==> src/rtl/alu_issue_pkg.sv <==
// alu_issue_pkg: shared constants for the ALU operand issue stage
package alu_issue_pkg;
  localparam int ALU_INSTR_W = 4;
endpackage

==> src/rtl/alu_issue_fifo.sv <==
// alu_issue_fifo: generic synchronous FIFO with registered count, full and empty
module alu_issue_fifo #(
  parameter int W     = 8,
  parameter int DEPTH = 4
) (
  input  logic                       clk,
  input  logic                       reset,
  input  logic                       i_push,
  input  logic                       i_pop,
  input  logic [W-1:0]               i_wdata,
  output logic [W-1:0]               o_rdata,
  output logic                       o_full,
  output logic                       o_empty,
  output logic [$clog2(DEPTH+1)-1:0] o_count
);
  localparam int AW = $clog2(DEPTH);
  localparam int CW = $clog2(DEPTH+1);
  logic [W-1:0]  r_mem [DEPTH];
  logic [AW-1:0] r_wptr;
  logic [AW-1:0] r_rptr;
  logic [CW-1:0] r_count;
  logic          w_push;
  logic          w_pop;
  assign o_full  = r_count == CW'(DEPTH);
  assign o_empty = r_count == '0;
  assign o_count = r_count;
  assign o_rdata = r_mem[r_rptr];
  assign w_push  = i_push && !o_full;
  assign w_pop   = i_pop && !o_empty;
  always_ff @(posedge clk) begin
    if (reset) begin
      r_wptr  <= '0;
      r_rptr  <= '0;
      r_count <= '0;
    end else begin
      r_wptr  <= r_wptr + AW'(w_push);
      r_rptr  <= r_rptr + AW'(w_pop);
      r_count <= r_count + CW'(w_push) - CW'(w_pop);
    end
  end
  always_ff @(posedge clk) begin
    if (w_push) r_mem[r_wptr] <= i_wdata;
  end
endmodule

==> src/rtl/alu_issue_stage.sv <==
// alu_issue_stage: buffers ALU ops, drives the head to the ALU with chained carry, registers the result
module alu_issue_stage
  import alu_issue_pkg::*;
#(
  parameter int REG_WIDTH = 4,
  parameter int DEPTH     = 4
) (
  input  logic                   clk,
  input  logic                   reset,
  input  logic                   in_valid_i,
  output logic                   in_ready_o,
  input  logic [REG_WIDTH-1:0]   in_a_i,
  input  logic [REG_WIDTH-1:0]   in_b_i,
  input  logic [ALU_INSTR_W-1:0] in_instr_i,
  input  logic                   in_cin_i,
  input  logic                   in_use_carry_i,
  output logic [REG_WIDTH-1:0]   alu_a_o,
  output logic [REG_WIDTH-1:0]   alu_b_o,
  output logic [ALU_INSTR_W-1:0] alu_instr_o,
  output logic                   alu_cin_o,
  input  logic [REG_WIDTH-1:0]   alu_out_i,
  input  logic                   alu_cout_i,
  output logic                   res_valid_o,
  input  logic                   res_ready_i,
  output logic [REG_WIDTH-1:0]   res_out_o,
  output logic                   res_cout_o
);
  typedef struct packed {
    logic [REG_WIDTH-1:0]   a;
    logic [REG_WIDTH-1:0]   b;
    logic [ALU_INSTR_W-1:0] instr;
    logic                   cin;
    logic                   use_carry;
  } entry_t;
  entry_t                       w_in;
  entry_t                       w_head;
  logic                         w_full;
  logic                         w_empty;
  logic [$clog2(DEPTH+1)-1:0]   w_count;
  logic                         w_issue;
  logic                         r_carry;
  assign w_in       = {in_a_i, in_b_i, in_instr_i, in_cin_i, in_use_carry_i};
  assign in_ready_o = !w_full;
  assign w_issue    = (w_count != '0) && (!res_valid_o || res_ready_i);
  alu_issue_fifo #(.W($bits(entry_t)), .DEPTH(DEPTH)) u_fifo (
    .clk     (clk),
    .reset   (reset),
    .i_push  (in_valid_i && in_ready_o),
    .i_pop   (w_issue),
    .i_wdata (w_in),
    .o_rdata (w_head),
    .o_full  (w_full),
    .o_empty (w_empty),
    .o_count (w_count)
  );
  always_comb begin
    alu_a_o     = w_empty ? '0 : w_head.a;
    alu_b_o     = w_empty ? '0 : w_head.b;
    alu_instr_o = w_empty ? '0 : w_head.instr;
    alu_cin_o   = !w_empty && (w_head.use_carry ? r_carry : w_head.cin);
  end
  // A pending result with ready and no issue can only mean the FIFO is empty, so it drains.
  always_ff @(posedge clk) begin
    if (reset) begin
      res_valid_o <= 1'b0;
      res_out_o   <= '0;
      res_cout_o  <= 1'b0;
      r_carry     <= 1'b0;
    end else if (w_issue) begin
      res_valid_o <= 1'b1;
      res_out_o   <= alu_out_i;
      res_cout_o  <= alu_cout_i;
      r_carry     <= alu_cout_i;
    end else if (res_ready_i) begin
      res_valid_o <= 1'b0;
    end
  end
endmodule

==> config.mk <==
export PLATFORM = asap7
export DESIGN_NAME = alu_issue_stage
export DESIGN_NICKNAME = d
export VERILOG_FILES = /design/src/rtl/alu_issue_pkg.sv /design/src/rtl/alu_issue_fifo.sv /design/src/rtl/alu_issue_stage.sv
export SDC_FILE = /design/constraint.sdc
export NUM_CORES = 1
export LEC_CHECK = 0
export ABC_AREA = 1
export BUFFER_PORTS_ARGS = -buffer_cell BUFx2_ASAP7_75t_R
export CORE_ASPECT_RATIO = 0.8
export CORE_MARGIN = 0.5
export CORE_UTILIZATION = 50
export CORNER = WC
export CTS_CLUSTER_SIZE = 16
export DETAILED_ROUTE_END_ITERATION = 10
export PLACE_DENSITY = 0.75
export SYNTH_ARGS = -nofsm -noshare
export SYNTH_HDL_FRONTEND = slang
export SYNTH_SLANG_ARGS = --single-unit
==> constraint.sdc <==
# times in ps, capacitances in fF
create_clock -name clk -period 340 [get_ports clk]
set_input_delay 17 -clock clk [delete_from_list [all_inputs] [get_ports clk]]
set_output_delay 17 -clock clk [all_outputs]
set_load 5 [all_outputs]
==> asap7_excerpts/config.mk <==
# From asap7/config.mk (excerpt)
# A value set with ?= is a default, which the design's own settings replace.
export DONT_USE_CELLS          = *x1p*_ASAP7* *xp*_ASAP7*
export DONT_USE_CELLS          += SDF* ICG*
export MIN_ROUTING_LAYER       ?= M2
export MIN_CLK_ROUTING_LAYER   ?= M4
export MAX_ROUTING_LAYER       ?= M7
==> asap7_excerpts/tech.lef <==
# From asap7/lef/asap7_tech_1x_201209.lef (excerpt)
LAYER M2
  TYPE ROUTING ;
  DIRECTION HORIZONTAL ;
  WIDTH 0.018 ;
  PITCH 0.045 0.036 ;
END M2
LAYER M3
  TYPE ROUTING ;
  DIRECTION VERTICAL ;
  PITCH 0.036 ;
  WIDTH 0.018 ;
END M3
LAYER M4
  TYPE ROUTING ;
  DIRECTION HORIZONTAL ;
  PITCH 0.048 ;
  WIDTH 0.024 ;
END M4
LAYER M5
  TYPE ROUTING ;
  DIRECTION VERTICAL ;
  PITCH 0.048 ;
  WIDTH 0.024 ;
END M5
LAYER M6
  TYPE ROUTING ;
  DIRECTION HORIZONTAL ;
  PITCH 0.064 ;
  WIDTH 0.032 ;
END M6
LAYER M7
  TYPE ROUTING ;
  DIRECTION VERTICAL ;
  PITCH 0.064 ;
  WIDTH 0.032 ;
  TYPE ROUTING ;
  DIRECTION VERTICAL ;
END M7
# From asap7/lef/asap7sc7p5t_28_R_1x_220121a.lef (excerpt)
SITE asap7sc7p5t
  CLASS CORE ;
  SIZE 0.054 BY 0.270 ;
END asap7sc7p5t
==> asap7_excerpts/setRC.tcl <==
# From asap7/setRC.tcl (excerpt)
# kohm/um and fF/um, for estimates until the routed wires are extracted.
set_layer_rc -layer M2 -resistance 4.62311E-02 -capacitance 1.84542E-01
set_layer_rc -layer M3 -resistance 3.63251E-02 -capacitance 1.53955E-01
set_layer_rc -layer M4 -resistance 2.03083E-02 -capacitance 1.89434E-01
set_layer_rc -layer M5 -resistance 1.93005E-02 -capacitance 1.71593E-01
set_layer_rc -layer M6 -resistance 1.18619E-02 -capacitance 1.76146E-01
set_layer_rc -layer M7 -resistance 1.25311E-02 -capacitance 1.47030E-01
set_wire_rc -signal -resistance 3.23151E-02 -capacitance 1.73323E-01
set_wire_rc -clock -resistance 5.13971E-02 -capacitance 1.44549E-01
==> asap7_excerpts/cells.lib <==
/* Parts of the Liberty data used for synthesis and timing (excerpt, values as in the source).
   Cells: for some kinds of gate, the type with the most instances after synthesis of the first run.
   Some cells of the worst setup path after layout of the first run are included. Delay tables are
   given for some arcs of that path. Units and nominal conditions, the same in each file, are given
   once. Other cells, attributes and tables are omitted. */
/* asap7/lib/NLDM/asap7sc7p5t_AO_RVT_SS_nldm_211120.lib.gz */
library (asap7sc7p5t_AO_RVT_SS_nldm_211120) {
  delay_model : table_lookup;
  capacitive_load_unit (1,ff);
  leakage_power_unit : "1pW";
  time_unit : "1ps";
  voltage_unit : "1V";
  nom_temperature : 100;
  nom_voltage : 0.63;
  operating_conditions (PVT_0P63V_100C) {
    process : 1;
    temperature : 100;
    voltage : 0.63;
  }
  lu_table_template (delay_template_7x7_x1) {
    variable_1 : input_net_transition;
    variable_2 : total_output_net_capacitance;
  }
  cell (AO21x1_ASAP7_75t_R) {
    area : 0.08748;
    pin (Y) {
      direction : output;
      function : "(A1 * A2) + (B)";
      timing () {
        related_pin : "A1";
        timing_sense : positive_unate;
        timing_type : combinational;
        cell_fall (delay_template_7x7_x1) {
          index_1 ("5, 10, 20, 40, 80, 160, 320");
          index_2 ("0.72, 1.44, 2.88, 5.76, 11.52, 23.04, 46.08");
          values ( \
            "29.6565, 34.2718, 42.2126, 56.7013, 84.7795, 140.547, 251.876", \
            "31.0481, 35.7188, 43.6294, 58.1717, 86.1846, 141.979, 253.294", \
            "33.9511, 38.566, 46.5066, 61.0042, 89.1069, 144.897, 256.216", \
            "39.9389, 44.5827, 52.5318, 67.0777, 95.1715, 150.938, 262.283", \
            "48.8057, 53.6596, 61.813, 76.6121, 104.773, 160.547, 271.89", \
            "60.6474, 65.8104, 74.2481, 89.0821, 117.506, 173.534, 284.867", \
            "76.6073, 82.1976, 91.075, 106.172, 134.459, 190.638, 302.371" \
          );
        }
      }
    }
    pin (A1) {
      direction : input;
      capacitance : 0.514506;
    }
    pin (A2) {
      direction : input;
      capacitance : 0.528252;
    }
    pin (B) {
      direction : input;
      capacitance : 0.529141;
    }
  }
}
/* asap7/lib/NLDM/asap7sc7p5t_INVBUF_RVT_SS_nldm_220122.lib.gz */
library (asap7sc7p5t_INVBUF_RVT_SS_nldm_211120) {
  lu_table_template (delay_template_7x7_x1) {
    variable_1 : input_net_transition;
    variable_2 : total_output_net_capacitance;
  }
  cell (BUFx3_ASAP7_75t_R) {
    area : 0.08748;
    pin (Y) {
      direction : output;
      function : "A";
      timing () {
        related_pin : "A";
        timing_sense : positive_unate;
        timing_type : combinational;
        cell_rise (delay_template_7x7_x1) {
          index_1 ("5, 10, 20, 40, 80, 160, 320");
          index_2 ("1.44, 2.88, 5.76, 11.52, 23.04, 46.08, 92.16");
          values ( \
            "21.6123, 25.3873, 32.0785, 44.7256, 69.5331, 118.873, 217.384", \
            "23.3848, 27.1437, 33.8478, 46.5008, 71.3093, 120.657, 219.173", \
            "27.1431, 30.8771, 37.5719, 50.2205, 75.0318, 124.384, 222.905", \
            "33.8486, 37.6256, 44.2903, 56.9299, 81.7746, 131.14, 229.669", \
            "43.5504, 47.4832, 54.324, 67.0602, 91.8163, 141.166, 239.709", \
            "57.0291, 61.3566, 68.4197, 81.1013, 105.991, 155.123, 253.688", \
            "75.1665, 80.082, 87.7301, 100.672, 125.284, 174.562, 273.628" \
          );
        }
      }
    }
    pin (A) {
      direction : input;
      capacitance : 0.587707;
    }
  }
  cell (INVx1_ASAP7_75t_R) {
    area : 0.04374;
    leakage_power () {
      value : 707.158;
    }
    pin (Y) {
      direction : output;
      function : "!A";
    }
    pin (A) {
      direction : input;
      capacitance : 0.578766;
    }
  }
}
/* asap7/lib/NLDM/asap7sc7p5t_OA_RVT_SS_nldm_211120.lib.gz */
library (asap7sc7p5t_OA_RVT_SS_nldm_211120) {
  cell (OAI21x1_ASAP7_75t_R) {
    area : 0.11664;
    leakage_power () {
      value : 1909.21;
    }
    pin (Y) {
      direction : output;
      function : "(!A1 * !A2) + (!B)";
    }
    pin (A1) {
      direction : input;
      capacitance : 1.02824;
    }
    pin (A2) {
      direction : input;
      capacitance : 0.874367;
    }
    pin (B) {
      direction : input;
      capacitance : 1.16756;
    }
  }
}
/* asap7/lib/NLDM/asap7sc7p5t_SEQ_RVT_SS_nldm_220123.lib */
library (asap7sc7p5t_SEQ_RVT_SS_nldm_220123) {
  cell (DFFHQNx1_ASAP7_75t_R) {
    area : 0.2916;
    leakage_power () {
      value : 3148.24;
    }
    pin (QN) {
      direction : output;
      function : "IQN";
    }
    pin (CLK) {
      direction : input;
      capacitance : 0.446638;
    }
    pin (D) {
      direction : input;
      capacitance : 0.524726;
    }
    ff (IQN,IQNN) {
      clocked_on : "CLK";
      next_state : "!D";
    }
  }
}
; ---- The excerpt's cells in the synthesized netlist of the first run
[synth_cell_usage]
columns = cell_type, n, area_um2
row1 = INVx1, 73, 3.193
row2 = DFFHQNx1, 69, 20.120
row3 = OAI21x1, 67, 7.815
row4 = AO21x1, 48, 4.199
row5 = BUFx3, 5, 0.437
row6 = other types (17), 213, 24.334
row7 = all cells, 475, 60.099

; ---- Slew, load and delay along the final worst setup path of the first run
; Loads are pin plus wire capacitance. Wire resistance can move a delay away from a plain table lookup.
[layout_launch]
path_kind = flip-flop to output port
launch_clock_arrival_ps = 94.2
[layout_path_arcs]
columns = cell_type, arc, edge_in_out, wire_delay_in_ps, in_slew_ps, fanout, load_fF, arc_delay_ps, out_arrival_ps
row1 = DFFHQNx2, CLK -> QN, rise -> rise, 0.0, 35.5, 3, 5.09, 108.9, 203.0
row2 = INVx4, A -> Y, rise -> fall, 0.4, 62.0, 7, 7.63, 30.3, 233.7
row3 = BUFx6f, A -> Y, fall -> fall, 1.8, 36.2, 12, 10.10, 40.9, 276.4
row4 = AO21x1, A1 -> Y, fall -> fall, 2.5, 27.7, 1, 0.99, 37.9, 316.8
row5 = AO21x1, B -> Y, fall -> fall, 0.1, 18.8, 1, 0.98, 36.3, 353.2
row6 = AOI21x1, A2 -> Y, fall -> rise, 0.1, 18.3, 1, 1.19, 21.4, 374.7
row7 = BUFx3, A -> Y, rise -> rise, 0.1, 35.1, 1, 5.21, 41.1, 416.0
[layout_capture]
arrival_ps = 416.5
required_ps = 323.0
setup_slack_ps = -93.5

==> results.txt, run 1 <==
Total track usage: 10.8%
Nets: 637
MaxCap Viol Count: 0
Number of remaining DRC errors: 0
CP endpoint: alu_b_o[2]
Core area: 119 um^2
Worst hold margin: 13.9 ps
Commonest non-fill, non-tap cell in the layout: BUFx2
CP Data Arrival Time: 416 ps
Die H: 10.8 um
Synth area leader: DFFHQNx1
RSZ-0062 raised after global routing: yes
Die Area: 143 um^2
Total CTS buffers: 9
Vias in the first global route: 4218
Worst-path clk slew: 37 ps
Pwr/cell area: 16300 nW/um^2
Failing checks: negative setup slack
Vias per inst: 6.57
Post-synthesis sequential area ratio: 33.5%
CP endpoint kind: output pin
Multi-input logic area: 35.2 um^2
YS warnings: 1
CP peak stage delay: 109 ps
Post-DP HPWL: 759 um
R2R Path End: u_fifo.r_mem[1][8]
Syn-to-layout area delta: 29.2%
Highest clock rate: 2310 MHz
Root Driver: BUFx4
Die Wd: 13.3 um
Fin Setup TNS: -2751 ps
Internal: 0.730 mW
Final GP Congestion: 0.528
Seq pwr share: 33.1%
Share of cells above drive strength 1: 33.5%
Number of buffers added on ports: 42
Placed cell areas: 67.0 um^2
Syn Nets: 499
GRT overflow: 0
Syn avg cell area: 0.127 um^2
Synthesized area: 60.1 um^2
Count of final hold-check violations: 0
Flops & latches, synth: 69
Clock Sinks: 69
CP Launch Point: u_fifo.r_rptr[0]
Vias: 4532
Switching Power: 0.537 mW
Post-Synthesis Cells: 475
Sw Ratio: 42.3%
Critical path class: reg2out
Worst VDD drop: 4.77 mV
Finished Cell Area: 77.7 um^2
First-pass GRT wire length: 1940 um
Final setup fails: 75
CP max FO: 12
Filler instances: 563
IO Pins: 43
TritonCTS clock tree: built
CP Launch Type: flip-flop
Num rows: 36
Synth area leaders: DFFHQNx1 33%, NAND3x1 15%, OAI21x1 13%
Most frequent cells in the layout: 102 x BUFx2, 70 x INVx1, 67 x OAI21x1, 67 x DFFHQNx1, 63 x NAND2x1
Worst rel slew slack: 23.9%
Crit path max-delay cell type: DFFHQNx2
Clk buf depth: 2
Clock power frac: 10.4%
TritonRoute pass-1 iters: 4
WL/cell: 1.80 um
Register Area: 20.2 um^2
Period utilisation layout: 127%
Worst min-delay path category: in2reg
Overall power: 1.27 mW
Reg2Reg Launch Point: u_fifo.o_count[1]
Fin util: 65.5%
Ant diodes: 0
Synth cell types: 22
Clock Skews: 7.86 ps
Worst reg2reg setup slack: -56 ps
Starting Density: 50.7%
R2R cell count: 9
Fin cells: 690
Worst Tran Pin Value: 244 ps
Top cell type's share of synthesized area: 33.5%
Detailed Route Iter0 Violations: 47
Outcome: complete, but fails checks
Post-route ant nets: 0
Lkg Pwr: 875 nW
WL final: 1240 um
Comb pwr share: 56.5%
Largest net degree at the start of global routing: 58
Max Slew Vio Count: 0
Placed cells: 597
Worst Slack Setup Final: -93.5 ps
Htree depth: 3
Crit-path cells: INVx4, BUFx6f, AO21x1, AO21x1, AOI21x1, BUFx3
CP required: 323 ps
Worst skew pair latency: 95 ps
Most frequent CP cell: AO21x1
Dpl ws: -18.0 ps
Tmin final: 433 ps
-- how the worst min path moves through the flow --
| stage | startpoint | cells past startpoint | to |
|---|---|---|---|
| floorplan | alu_cout_i | 2 | r_carry |
| global placement | alu_out_i[0] | 3 | res_out_o[0] |
| detailed placement | alu_out_i[1] | 3 | res_out_o[1] |
| CTS | alu_out_i[0] | 5 | res_out_o[0] |
| global route | in_b_i[3] | 5 | u_fifo.r_mem[1][9] |
| finish | in_b_i[3] | 5 | u_fifo.r_mem[1][9] |
-- cell type report --
class                      count  area share (%)
multi-input combinational    297            45.4
sequential                    69            26.0
timing repair buffer         163            19.5
inverter                      73            4.24
tap                           72            2.70
clock buffer                  12            1.75
clock inverter                 4           0.451
-- kinds of logic after synthesis --
group	Yosys count	synth area share (%)
fa+ha+maj	1	0.340
buf+inv	109	10.5
compound gates	145	26.3
simple gates	149	28.9
xor+xnor	2	0.534
flops	69	33.5
-- metal layers --
metal / part of all wire, % / track usage, % / wire, um
M7: 0 / 0 / 0
M6: 0 / 0 / 0
M5: 2.3 / 2.19 / 28
M4: 9.5 / 3.81 / 118
M3: 51 / 22.1 / 632
M2: 37 / 24.4 / 460
-- flip-flops by register name (all words and copies together), names as in the netlist --
register	count
u_fifo.o_count	3
u_fifo.r_mem	56
res_valid_o	1
u_fifo.r_wptr	2
u_fifo.r_rptr	2
r_carry	1
res_out_o	4
-- synthesized netlist by cell type, drive strengths merged --
master	number
OAI21	67
DFFHQN	69
NAND2	68
OAI22	1
XOR2	2
AND2	1
OR3	1
AOI21	21
OA21	3
AO21	48
BUF	36
NOR2	19
FA	1
AND3	2
NAND3	58
AOI211	5
INV	73
-- power groups by stage --
stage / combinational [mW] / sequential, mW / clock (mW)
CTS: 0.685 / 0.419 / 0.134
global route: 0.751 / 0.425 / 0.139
detailed placement: 0.642 / 0.427 / 0
finish: 0.716 / 0.419 / 0.132
floorplan: 0.521 / 0.419 / 0
global placement: 0.633 / 0.425 / 0
-- critical path: cells and delay by family, from the launching register on --
kind,cells,cell delay (ps)
compound gates,3,96
flops,1,109
buf+inv,3,112
-- what timing repair did --
item | 4_1_cts | 5_1_grt
setup buffers | 4 | 12
gates resized for setup | 43 | 47
pin swaps | 3 | 53
hold buffers | 54 | 0
setup endpoints to repair | 72 | 79
hold endpoints to repair | 67 | 0
gates cloned | 4 | 6
Note: power is estimated with default switching activity, not from simulation.
==> run 2, diff against run 1 <==
ABC_AREA = not set   (was 1)
PLACE_DENSITY = 0.76   (was 0.75)
==> results.txt, run 2 <==
MaxCap Viol Count: 0 (unchanged)
Number of buffers added on ports: 42 (unchanged)
Critical path class: reg2out
TritonRoute pass-1 iters: 4 (unchanged)
TritonCTS clock tree: built
CP Data Arrival Time: 419 ps (+2 ps)
Starting Density: 51.4% (+0.78 points)
Worst reg2reg setup slack: -74 ps (-19 ps)
Worst-path clk slew: 32 ps (-5 ps)
GRT overflow: 0 (unchanged)
CP Launch Type: flip-flop
Number of remaining DRC errors: 0 (unchanged)
Root Driver: BUFx4
Failing checks: negative setup slack
Worst Slack Setup Final: -95.6 ps (-2.13 ps)
Highest clock rate: 2300 MHz (-0.49%)
Total CTS buffers: 9 (unchanged)
Worst skew pair latency: 90 ps (-5 ps)
CP peak stage delay: 104 ps (-5 ps)
Htree depth: 3 (unchanged)
Worst rel slew slack: 64.6% (+41 points)
Count of final hold-check violations: 0 (unchanged)
Syn avg cell area: 0.131 um^2 (+3.7%)
Max FFs per register: 56 (unchanged)
Vias per inst: 6.57 (about the same)
CP max FO: 7 (-5)
Finished Cell Area: 63.4 um^2 (-18%)
Synth area leader: DFFHQNx1
IO Pins: 43 (unchanged)
Clock Skews: 5.74 ps (-2.12 ps)
Final GP Congestion: 0.552 (+4.7%)
Worst min-delay path category: in2reg
Worst VDD drop: 9.61 mV (+100%)
Most frequent CP cell: BUFx3
YS warnings: 1 (unchanged)
Asr flop ratio synth: 0% (unchanged)
Synth area leaders: DFFHQNx1 41%, OA211x2 7.9%, AO21x1 7.1%
Post-synthesis sequential area ratio: 41.1% (+7.6 points)
Post-DP HPWL: 615 um (-19%)
Flops & latches, synth: 69 (unchanged)
Detailed Route Iter0 Violations: 44 (-6.4%)
Share of cells above drive strength 1: 54.4% (+21 points)
Nets: 517 (-19%)
Worst Tran Pin Value: 113 ps (-130 ps)
Lkg Pwr: 837 nW (-4.3%)
Overall power: 1.22 mW (-3.7%)
Largest register by flop count: u_fifo.r_mem
Max Slew Vio Count: 0 (unchanged)
Ant diodes: 0 (unchanged)
WL final: 977 um (-21%)
Total track usage: 10.4% (-0.37 points)
CP required: 323 ps (about the same)
Synth cell types: 28 (+27%)
WL/cell: 1.74 um (-3.2%)
Vias: 3690 (-19%)
Reg2Reg Launch Point: u_fifo.o_count[2]
Largest net degree at the start of global routing: 19 (-67%)
Post-Synthesis Cells: 373 (-21%)
CP endpoint kind: output pin
Top Family by Delay on Critical Path: buffers and inverters
Worst hold stages: 4 (-1)
Synthesized area: 49.0 um^2 (-19%)
Placed cell areas: 53.6 um^2 (-20%)
Num rows: 32 (-11%)
Die Wd: 12.1 um (-9.0%)
Crit-path cells: INVx3, BUFx3, BUFx3, OA211x2, OA21x2, BUFx6f
Syn Nets: 397 (-20%)
Worst hold path endpoint: u_fifo.r_mem[2][5]
Period utilisation layout: 128% (+0.63 points)
R2R Path End: u_fifo.o_count[2]
Outcome: complete, but fails checks
Most frequent cells in the layout: 92 x BUFx2, 67 x DFFHQNx1, 40 x AO21x1
Syn-to-layout area delta: 29.5%
R2R cell count: 8 (-1)
Vias in the first global route: 3428 (-19%)
Tmin final: 436 ps (+2.13 ps)
Count leader, synth: DFFHQNx1
Top cell type's share of synthesized area: 41.1% (+7.6 points)
Die Area: 119 um^2 (-17%)
Final setup fails: 75 (unchanged)
Launch point of the worst hold path: in_instr_i[3]
Clk buf depth: 2 (unchanged)
Die H: 9.85 um (-8.8%)
Crit path max-delay cell type: DFFHQNx2
RSZ-0062 raised after global routing: yes
Core area: 95.2 um^2 (-20%)
Most frequent cells after synthesis: 69 x DFFHQNx1, 40 x AO21x1, 37 x INVx1, 34 x AND3x1, 33 x OA211x2
Clock Sinks: 69 (unchanged)
Fin Setup TNS: -3561 ps (-809 ps)
First-pass GRT wire length: 1550 um (-20%)
Commonest non-fill, non-tap cell in the layout: BUFx2
Pwr/cell area: 19300 nW/um^2 (+18%)
Post-route ant nets: 0 (unchanged)
Top_reg_cell synth: DFFHQNx1
CP Buf/Inv Count: 4 (+1)
-- run 2: cell types whose count changed after synthesis, sizes merged, moves of 19 or more --
cell   change
NAND3     -57
AOI21     -19
OAI21     -65
NAND2     -39
INV       -34
OA211     +33
AND3      +32
-- run 2: worst max path at each step --
stage	startpoint	to	slack, ps	cells past startpoint
after floorplan	u_fifo.o_count[1]	u_fifo.o_count[2]	-77	7
after CTS	u_fifo.r_rptr[0]	alu_instr_o[1]	-96	6
after detailed placement	u_fifo.o_count[0]	u_fifo.o_count[2]	-56	8
after global placement	u_fifo.o_count[0]	u_fifo.o_count[2]	-47	8
after global routing	u_fifo.r_rptr[0]	alu_instr_o[1]	-109	6
final	u_fifo.r_rptr[0]	alu_instr_o[0]	-96	6
-- run 2: kinds of logic (layout without fill, tap and decap cells) --
group                      Yosys count  count (layout)  synth area share [%]
AOI/OAI and AO/OA                  118             118                  24.7
and+or+nand+nor                    109             111                  20.6
buffers and inverters               71             194                  11.5
DFF                                 69              69                  41.1
xor gates and xnor gates             5               5                  1.64
adders and majority gates            1               1                 0.417
-- run 2: where the power goes --
part	switching (mW)	internal [mW]
clock network	0.0615	0.0674
logic	0.297	0.381
registers	0.0584	0.354
-- run 2: tightest hold or removal path, cell delays in order --
cell and delay, ps:
BUFx2 23, BUFx2 30, AND3x1 24, AO21x1 26
-- run 2: timing repair --
| action | in CTS | in global routing |
|---|---|---|
| resized for setup | 76 | 26 |
| cloned | 6 | 0 |
| setup buffers | 8 | 9 |
| pin swaps | 26 | 33 |
| hold buffers | 43 | 0 |
| hold endpoints to repair | 64 | 0 |
| setup endpoints to repair | 80 | 81 |
-- run 2: cell type report --
class,count,area [um^2]
fillers,455,31.8
repair buffers,139,13.5
inverters,39,1.76
clock buffers,16,1.69
well taps,64,1.87
multi-input cells,235,24.4
flip-flops and latches,69,20.1
-- run 2: stage by stage --
step,cells,setup slack [ps],util (%),hold slack [ps]
3_3_place_gp,483,-46.7,56.3,46.8
5_1_grt,562,-109,66.6,0.388
3_5_place_dp,483,-56.0,56.3,47.0
4_1_cts,556,-95.8,64.9,4.02
2_1_floorplan,373,-77.2,-,8.32
6_report,562,-95.6,66.6,5.36
-- run 2: per-layer routing --
metal | wire length [um] | vias up | share of wire [%] | global-route usage (%)
M3 | 468 | 223 | 48 | 20.8
M5 | 23 | 0 | 2.4 | 2.14
M1 | - | 1484 | - | -
M7 | 0 | - | 0 | 0
M4 | 108 | 34 | 11 | 3.86
M2 | 376 | 1949 | 38 | 24.0
M6 | 0 | 0 | 0 | 0
==> run 3, diff against run 2 <==
CORE_UTILIZATION = 53   (was 50)
PLACE_DENSITY = 0.8   (was 0.76)
==> results.txt, run 3 (synthesis results as in run 2) <==
Outcome: complete, but fails checks
Failing checks: negative setup slack
Tmin final: 435 ps (-0.777 ps)
Fin cells: 560 (-0.36%)
Total CTS buffers: 9 (unchanged)
Top Family by Delay on Critical Path: flip-flops
Die Wd: 11.7 um (-2.6%)
Worst hold stages: 4 (unchanged)
Vias in the first global route: 3612 (+5.4%)
Root Driver: BUFx4
Detailed Route Iter0 Violations: 120 (+170%)
Worst Slack Setup Final: -94.8 ps (+0.777 ps)
GRT overflow: 0 (unchanged)
Seq pwr share: 32.4% (-1.4 points)
CP Buf/Inv Count: 3 (-1)
Share of cells above drive strength 1: 53.8% (-0.60 points)
Die Area: 113 um^2 (-5.1%)
Vias per inst: 6.92 (+5.4%)
R2R cell count: 8 (unchanged)
Vias: 3876 (+5.0%)
Placed cell areas: 53.6 um^2 (about the same)
Switching Power: 0.431 mW (+3.4%)
MaxCap Viol Count: 0 (unchanged)
Max Slew Vio Count: 0 (unchanged)
CP endpoint kind: output pin
TritonRoute pass-1 iters: 6 (+2)
Largest net degree at the start of global routing: 18 (-1)
R2R Path End: u_fifo.r_mem[1][1]
Internal: 0.843 mW (+5.1%)
Placed cells: 482 (-0.21%)
Clock Sinks: 69 (unchanged)
Commonest non-fill, non-tap cell in the layout: BUFx2
Core area: 89.5 um^2 (-6.0%)
Crit path max-delay cell type: DFFHQNx2
Highest clock rate: 2300 MHz (+0.18%)
Lkg Pwr: 856 nW (+2.2%)
Number of remaining DRC errors: 0 (unchanged)
CP max FO: 6 (-1)
Starting Density: 54.7% (+3.3 points)
RSZ-0062 raised after global routing: yes
Final setup fails: 75 (unchanged)
Filler instances: 411 (-9.7%)
Die H: 9.60 um (-2.6%)
Fin Setup TNS: -4207 ps (-646 ps)
CP required: 323 ps (about the same)
Worst min-delay path category: in2reg
Worst rel slew slack: 62.1% (-2.5 points)
Sw Ratio: 33.8% (-0.36 points)
Worst-path clk slew: 35 ps (+3 ps)
Crit-path cells: INVx3, BUFx6f, NAND2x1, OA211x2, OA21x2, BUFx6f
IO Pins: 43 (unchanged)
CP peak stage delay: 112 ps (+7 ps)
Clock power frac: 13.5% (+2.9 points)
Post-route ant nets: 0 (unchanged)
Syn-to-layout area delta: 30.6%
Most frequent CP cell: BUFx6f
Critical path class: reg2out
CP Data Arrival Time: 418 ps (about the same)
Number of buffers added on ports: 42 (unchanged)
First-pass GRT wire length: 1720 um (+11%)
WL/cell: 1.99 um (+15%)
WL final: 1120 um (+14%)
Post-DP HPWL: 634 um (+3.2%)
Most frequent cells in the layout: 87 x BUFx2, 67 x DFFHQNx1, 40 x AO21x1, 40 x BUFx6f, 37 x INVx1
Comb pwr share: 54.1% (-1.5 points)
Clock Skews: 6.30 ps (+0.559 ps)
Final GP Congestion: 0.597 (+8.0%)
CP Launch Type: flip-flop
Nets: 517 (unchanged)
Worst VDD drop: 10.0 mV (+4.2%)
Htree depth: 3 (unchanged)
Pwr/cell area: 19900 nW/um^2 (+3.5%)
Worst hold path endpoint: u_fifo.r_mem[2][4]
Reg2Reg Launch Point: u_fifo.o_count[1]
Period utilisation layout: 128% (-0.23 points)
Worst skew pair latency: 91 ps (about the same)
Worst hold margin: 6.47 ps (+1.10 ps)
Worst Tran Pin Value: 121 ps (+7.96 ps)
Ant diodes: 0 (unchanged)
Clk buf depth: 2 (unchanged)
Worst reg2reg setup slack: -69 ps (+5 ps)
Total track usage: 12.5% (+2.1 points)
Finished Cell Area: 64.0 um^2 (+0.92%)
Largest register by flop count: u_fifo.r_mem
TritonCTS clock tree: built
Max FFs per register: 56 (unchanged)
Launch point of the worst hold path: in_instr_i[2]
Num rows: 31 (-3.1%)
Count of final hold-check violations: 0 (unchanged)
==> run 3: power groups by stage <==
stage | combinational, mW | sequential [mW] | clock [mW]
after floorplan | 0.474 | 0.410 | 0
after global placement | 0.555 | 0.414 | 0
after detailed placement | 0.562 | 0.416 | 0
after CTS | 0.658 | 0.409 | 0.173
after global routing | 0.713 | 0.417 | 0.178
final | 0.690 | 0.413 | 0.173
==> run 3: final cells by class <==
cell class	count	area, um^2	area share [%]
Clock buffer	16	2.38	3.72
Inverter	39	1.75	2.74
Multi-Input combinational cell	235	24.3	38.0
Sequential cell	69	20.1	31.5
Tap cell	62	1.81	2.83
Timing Repair Buffer	139	13.6	21.3
==> run 3: routing by layer <==
metal,global-route usage (%),vias to the layer above,wire length (um)
M1,-,1483,-
M2,28.2,2062,388
M3,26.3,291,563
M4,3.24,40,144
M5,3.14,0,20
M6,0,0,0
M7,0,-,0
==> run 3: timing repair <==
item | 4_1_cts | 5_1_grt
pin swaps | 11 | 18
resized for setup | 75 | 24
setup endpoints to repair | 80 | 80
endpoints found under the hold margin | 64 | 0
setup buffers | 5 | 5
hold buffers | 42 | 0
gates cloned | 10 | 1
==> run 3: worst max path at each step <==
stage | start | endpoint | slack [ps] | cells past startpoint
6_report | u_fifo.r_rptr[0] | alu_b_o[0] | -95 | 6
5_1_grt | u_fifo.r_rptr[0] | alu_b_o[1] | -109 | 6
4_1_cts | u_fifo.r_rptr[0] | alu_instr_o[3] | -98 | 6
3_5_place_dp | u_fifo.o_count[0] | u_fifo.o_count[2] | -58 | 8
3_3_place_gp | u_fifo.o_count[0] | u_fifo.o_count[2] | -48 | 8
2_1_floorplan | u_fifo.o_count[1] | u_fifo.o_count[2] | -77 | 7
==> run 3: per-stage QoR <==
step	power, mW	setup slack [ps]	util, %
floorplan	0.884	-77.2	-
detailed placement	0.978	-58.3	59.9
CTS	1.24	-98.0	70.0
global placement	0.969	-48.2	59.9
global route	1.31	-109	71.5
finish	1.28	-94.8	71.5
==> run 3: worst min-delay path: cells and delay by family <==
kind | cells | cell delay (ps)
compound gates | 1 | 26
simple gates | 1 | 25
buf+inv | 2 | 53
